`src/rtl/regfile_32x32_pkg.sv`:
```
//------------------------------------------------------------------------------
// regfile_32x32_pkg : shared sizes and types for the 32-entry register file
// Rev 1.0
//------------------------------------------------------------------------------
`default_nettype none

package regfile_32x32_pkg;

  localparam int NUM_REGS   = 32;
  localparam int REG_ADDR_W = 5;
  localparam int ZERO_REG   = 0;

  typedef logic [REG_ADDR_W-1:0] reg_addr_t;
  typedef logic [NUM_REGS-1:0]   reg_sel_t;

endpackage : regfile_32x32_pkg

`default_nettype wire

```
`src/rtl/regfile_32x32_if.sv`:
```
//------------------------------------------------------------------------------
// regfile_32x32_if : write port and two read ports of the register file
// Rev 1.0
//------------------------------------------------------------------------------
`default_nettype none

interface regfile_32x32_if #(
  parameter int DATA_WIDTH = 32
);
  import regfile_32x32_pkg::*;

  logic                  ctrl_writeEnable;
  reg_addr_t             ctrl_writeReg;
  logic [DATA_WIDTH-1:0] data_writeReg;
  reg_addr_t             ctrl_readRegA;
  reg_addr_t             ctrl_readRegB;
  logic [DATA_WIDTH-1:0] data_readRegA;
  logic [DATA_WIDTH-1:0] data_readRegB;

  modport master (
    output ctrl_writeEnable, ctrl_writeReg, data_writeReg,
    output ctrl_readRegA, ctrl_readRegB,
    input  data_readRegA, data_readRegB
  );

  modport slave (
    input  ctrl_writeEnable, ctrl_writeReg, data_writeReg,
    input  ctrl_readRegA, ctrl_readRegB,
    output data_readRegA, data_readRegB
  );

endinterface : regfile_32x32_if

`default_nettype wire

```
`src/rtl/decoder_5_32.sv`:
```
//------------------------------------------------------------------------------
// decoder_5_32 : 5-bit binary address to 32-bit one-hot select
// Rev 1.0
//------------------------------------------------------------------------------
`default_nettype none

module decoder_5_32 (
  input  wire logic [4:0]  i_addr,
  output      logic [31:0] o_sel
);

  assign o_sel = 32'd1 << i_addr;

endmodule : decoder_5_32

`default_nettype wire

```
`src/rtl/regfile_32x32.sv`:
```
//------------------------------------------------------------------------------
// regfile_32x32 : 32 x DATA_WIDTH register file, 1 write / 2 async read ports,
//                 r0 hard-wired to zero, optional write-to-read bypass
// Rev 1.0
//------------------------------------------------------------------------------
`default_nettype none

module regfile_32x32
  import regfile_32x32_pkg::*;
#(
  parameter int DATA_WIDTH = 32,
  parameter bit BYPASS     = 1'b0
) (
  input  wire logic      clock,
  input  wire logic      ctrl_reset_n,
  regfile_32x32_if.slave bus
);

  reg_sel_t              w_sel;
  reg_sel_t              w_we;
  logic [DATA_WIDTH-1:0] w_regs [NUM_REGS];
  logic                  w_byp_a;
  logic                  w_byp_b;
  logic [DATA_WIDTH-1:0] w_rd_a;
  logic [DATA_WIDTH-1:0] w_rd_b;

  decoder_5_32 u_wr_dec (
    .i_addr (bus.ctrl_writeReg),
    .o_sel  (w_sel)
  );

  assign w_we = w_sel & {NUM_REGS{bus.ctrl_writeEnable}};

  for (genvar gi = 0; gi < NUM_REGS; gi++) begin : g_reg
    if (gi == ZERO_REG) begin : g_zero
      // r0 has no storage; its decoded enable is deliberately dropped
      logic w_unused_we;
      assign w_unused_we = w_we[gi];
      assign w_regs[gi]  = '0;
    end else begin : g_flop
      logic [DATA_WIDTH-1:0] r_q;
      always_ff @(posedge clock or negedge ctrl_reset_n) begin
        if (!ctrl_reset_n) begin
          r_q <= '0;
        end else if (w_we[gi]) begin
          r_q <= bus.data_writeReg;
        end
      end
      assign w_regs[gi] = r_q;
    end
  end

  assign w_byp_a = bus.ctrl_writeEnable && (bus.ctrl_writeReg != reg_addr_t'(ZERO_REG))
                   && (bus.ctrl_writeReg == bus.ctrl_readRegA);
  assign w_byp_b = bus.ctrl_writeEnable && (bus.ctrl_writeReg != reg_addr_t'(ZERO_REG))
                   && (bus.ctrl_writeReg == bus.ctrl_readRegB);

  // Reset gating also suppresses the bypass path, which bypasses the flops
  always_comb begin
    w_rd_a = w_regs[bus.ctrl_readRegA];
    w_rd_b = w_regs[bus.ctrl_readRegB];
    if (BYPASS && w_byp_a) w_rd_a = bus.data_writeReg;
    if (BYPASS && w_byp_b) w_rd_b = bus.data_writeReg;
    if (!ctrl_reset_n) begin
      w_rd_a = '0;
      w_rd_b = '0;
    end
  end

  assign bus.data_readRegA = w_rd_a;
  assign bus.data_readRegB = w_rd_b;

endmodule : regfile_32x32

`default_nettype wire

```
`src/flat_wrapper.sv`:
```
// flat-port wrapper written by rule: the top's interface ports become plain ports
module regfile_32x32_flat import regfile_32x32_pkg::*;
#(
  parameter int DATA_WIDTH = 32,
  parameter bit BYPASS     = 1'b0
)
  (clock, ctrl_reset_n, bus_ctrl_writeEnable, bus_ctrl_writeReg, bus_data_writeReg, bus_ctrl_readRegA, bus_ctrl_readRegB, bus_data_readRegA, bus_data_readRegB);
  regfile_32x32_if #(.DATA_WIDTH(DATA_WIDTH)) bus_i ();
  input  wire logic clock;
  input  wire logic ctrl_reset_n;
  input wire logic [$bits(bus_i.ctrl_writeEnable)-1:0] bus_ctrl_writeEnable;
  input wire logic [$bits(bus_i.ctrl_writeReg)-1:0] bus_ctrl_writeReg;
  input wire logic [$bits(bus_i.data_writeReg)-1:0] bus_data_writeReg;
  input wire logic [$bits(bus_i.ctrl_readRegA)-1:0] bus_ctrl_readRegA;
  input wire logic [$bits(bus_i.ctrl_readRegB)-1:0] bus_ctrl_readRegB;
  output wire logic [$bits(bus_i.data_readRegA)-1:0] bus_data_readRegA;
  output wire logic [$bits(bus_i.data_readRegB)-1:0] bus_data_readRegB;
  assign bus_i.ctrl_writeEnable = bus_ctrl_writeEnable;
  assign bus_i.ctrl_writeReg = bus_ctrl_writeReg;
  assign bus_i.data_writeReg = bus_data_writeReg;
  assign bus_i.ctrl_readRegA = bus_ctrl_readRegA;
  assign bus_i.ctrl_readRegB = bus_ctrl_readRegB;
  assign bus_data_readRegA = bus_i.data_readRegA;
  assign bus_data_readRegB = bus_i.data_readRegB;
  regfile_32x32 #(.DATA_WIDTH(DATA_WIDTH), .BYPASS(BYPASS)) u_core (.clock(clock), .ctrl_reset_n(ctrl_reset_n), .bus(bus_i));
endmodule
```
`config.mk`:
```
export PLATFORM = ihp-sg13g2
export DESIGN_NAME = regfile_32x32_flat
export DESIGN_NICKNAME = d
export VERILOG_FILES = /design/src/rtl/regfile_32x32_pkg.sv /design/src/rtl/regfile_32x32_if.sv /design/src/rtl/decoder_5_32.sv /design/src/rtl/regfile_32x32.sv /design/src/flat_wrapper.sv
export SDC_FILE = /design/constraint.sdc
export NUM_CORES = 2
export LEC_CHECK = 0
export BUFFER_PORTS_ARGS = -buffer_cell sg13g2_buf_4
export CAP_MARGIN = 20
export CORE_MARGIN = 17
export CORE_UTILIZATION = 27
export DETAILED_ROUTE_END_ITERATION = 10
export RECOVER_POWER = 100
export SETUP_SLACK_MARGIN = 0.3
export SLEW_MARGIN = 20
export SYNTH_ARGS = -nofsm -noshare
export SYNTH_HDL_FRONTEND = slang
export SYNTH_HIERARCHICAL = 1
export SYNTH_SLANG_ARGS = --single-unit
```
`constraint.sdc`:
```
create_clock -name clock -period 2.5 [get_ports clock]
set_clock_uncertainty 0.05 [all_clocks]
set_input_delay 0.125 -clock clock [delete_from_list [all_inputs] [get_ports clock]]
set_output_delay 0.125 -clock clock [all_outputs]
set_load 0.01 [all_outputs]
```
==> flow_summary_export.csv <==
group,metric,value,unit
clock_network,cts_setup_buffers,0,
synth,syn_area,0.1016,mm^2
power_and_ir_drop,power.total,48.88,mW
die,std_cell_rows,161,
finish,drive_above_1_share,0.08103,
power_and_ir_drop,p_leak,17270,nW
min_path,min_path_type,"input pin to flip-flop",
critical_path,cp.required,2.33,ns
detailed_routing,drc,0,
min_path,hold_start,"bus_ctrl_writeReg[3]",
die,die_w,647.5,um
timing,fanout_violations,1,
critical_path,end_kind,"primary output",
placement,dp_hpwl,205.5,mm
critical_path,path_max_fanout,8,
critical_path,critical_path_arrival,2.12,ns
grt,grt_max_degree,17,
finish,layout.cells.non_filler,4567,
grt,grt_pass1_wl,375.1,mm
timing,timing.final.crit_share,0.9180,
clock_network,cts_buffer_depth,4,
power_and_ir_drop,switching_share,0.1895,
detailed_routing,first_iter_violations,2833,
finish,fin_nets,4614,
clock_network,cts_max_level,5,
finish,largest_reg_flops,992,
clock_network,path_clk_slew,0.02,ns
power_and_ir_drop,p_int,39.60,mW
timing,drv_slew,0,
timing,slew_headroom,0.5878,
critical_path,crit_path_start_kind,"input pin",
synth,syn_inst,3894,
finish,area_growth,8.542,%
run_status,violations,"max-fanout violations",
min_path,hold_depth,5,
grt,antenna_found_initial,7,
placement,io_buffers,113,
clock_network,clock-sinks,992,
timing,tns,0,ns
placement,place_area,0.1022,mm^2
detailed_routing,avgViaCountPerCell,8.210,
critical_path,reg2reg_depth,1,
detailed_routing,vias,37493,
power_and_ir_drop,pwr-share-seq,0.554,
finish,fin_area,0.1103,mm^2
synth,avgSynthCellArea,26.09,um^2
min_path,hold-path-endpoint,"u_core/g_reg[8].g_flop.r_q[0]",
clock_network,cts_inserted_buffers,173,
timing,setup_viol,0,
clock_network,clock_latency,0.42,ns
critical_path,r2r_end,"u_core/g_reg[13].g_flop.r_q[6]",
power_and_ir_drop,pwr-share-comb,0.128,
power_and_ir_drop,p_clk_frac,0.318,
placement,place.gp.congestion,0.4826,
synth,yosys_warnings,5,
run_status,outcome,"finished, violations left",
timing,period_needed,2.295,ns
timing,finalHoldViolCount,0,
grt,gr-total-overflow,0,
clock_network,cts_tree,"done",
clock_network,root_buffer,"buf_16",
power_and_ir_drop,vdd_drop_max,7.502,mV
die,core,0.3730,mm^2
synth,syn-num-nets,3944,
die,io-pin-count,114,
power_and_ir_drop,switchingPower,9.266,mW
finish,num-fill-cells,23547,
placement,place_inst,4352,
die,initial_core_util,0.2724,
critical_path,r2r-start,"u_core/g_reg[13].g_flop.r_q[6]",
die,n_tap_cell,0,
critical_path,critPathKind,"input pin to primary output",
timing,worstMarginPinSlew,1.034,ns
finish,largestRegisters,"u_core/g.g_flop.r_q: 992 flops",
finish,largest-register,"u_core/g.g_flop.r_q",
critical_path,r2r_setup_slack,1.99,ns
grt,grt_pass1_vias,39231,
timing,whs,0.1662,ns
detailed_routing,first_pass_iters,5,
detailed_routing,detail_route.wirelength,271.9,mm
die,dieArea,0.4192,mm^2
die,die_h,647.5,um
timing,max_freq,435.7,MHz
detailed_routing,wl_per_cell,59.53,um
run,maxCapViolations,0,
detailed_routing,ant_nets,0,
grt,grtUsageTotal,0.08121,
timing,rsz0062_at_grt,"yes",
power_and_ir_drop,power_density,443.3,mW/mm^2
finish,multi_input_area,0.04508,mm^2
finish,regArea,0.04860,mm^2
==> routing by layer <==
layer / global-route usage / share of wire / wire length (um) / vias to the layer above
Metal3: 0.1393 / 0.47 / 129000 / 1222
Metal2: 0.1873 / 0.49 / 132400 / 18996
Metal4: 0.002324 / 0.038 / 10400 / 16
Metal5: 0 / 0.00044 / 120 / -
Metal1: - / - / - / 17259
==> repair_timing <==
action,CTS,global route
endpoints found under the setup margin,1,9
hold buffers,37,0
resized for setup,1,11
hold endpoints to repair,487,0
pin swaps,0,0
==> layout make-up <==
| cell class | instances | area share |
|---|---|---|
| clock buffer | 177 | 0.07280 |
| antenna | 1 | 0.00004936 |
| timing repair buffer | 977 | 0.07650 |
| inverter | 23 | 0.001267 |
| multi-input combinational | 2397 | 0.4087 |
| sequential | 992 | 0.4406 |
==> how the worst max path moves through the flow <==
| stage | from | end | cells after the start |
|---|---|---|---|
| after floorplan | bus_ctrl_readRegA[1] | bus_data_readRegA[3] | 6 |
| after global placement | ctrl_reset_n | bus_data_readRegB[11] | 8 |
| after detailed placement | ctrl_reset_n | bus_data_readRegB[11] | 8 |
| after CTS | bus_ctrl_readRegB[1] | bus_data_readRegB[11] | 9 |
| after global routing | bus_ctrl_readRegB[0] | bus_data_readRegB[27] | 10 |
| final | bus_ctrl_readRegA[0] | bus_data_readRegA[2] | 8 |
==> power groups by stage <==
stage | Sequential, mW | Combinational [mW] | Clock, mW
2_1_floorplan | 26.6 | 4.85 | 0
3_3_place_gp | 27.1 | 6.12 | 0
3_5_place_dp | 27.2 | 6.18 | 0
4_1_cts | 27.0 | 6.28 | 15.4
5_1_grt | 27.3 | 6.68 | 16.0
6_report | 27.1 | 6.27 | 15.5
==> layout by cell type (no fill, tap or decap), types with 6 or more instances in the layout <==
cell	n
mux2_1	1227
dfrbpq_1	992
dlygate4sd2_1	23
or2_1	27
nor3_1	52
buf_1	755
a221oi_1	102
o21ai_1	114
nor2_1	140
nor2b_1	10
nand2b_1	84
nor4_2	13
nand2_2	6
a21oi_1	39
mux4_1	402
buf_4	76
buf_16	177
nand2_1	69
a22oi_1	57
dlygate4sd3_1	37
inv_1	19
buf_2	76
buf_8	9
nand3_1	20
and2_1	10
==> metrics by stage <==
step                  util  setup WS [ns]
CTS                 0.2971         0.3190
floorplan                -          1.404
detailed placement  0.2740         0.2681
finish              0.2956         0.2050
global placement    0.2740         0.2097
global route        0.2956         0.1475
==> worst max-delay path, stage by stage <==
cell           delay, ns
buf_4               0.13
buf_4               0.17
nand2_1             0.32
nor2_1              0.45
a221oi_1            0.20
nand3_1             0.13
a21oi_1             0.26
dlygate4sd2_1       0.33
Power figures use the tool's default switching activity.
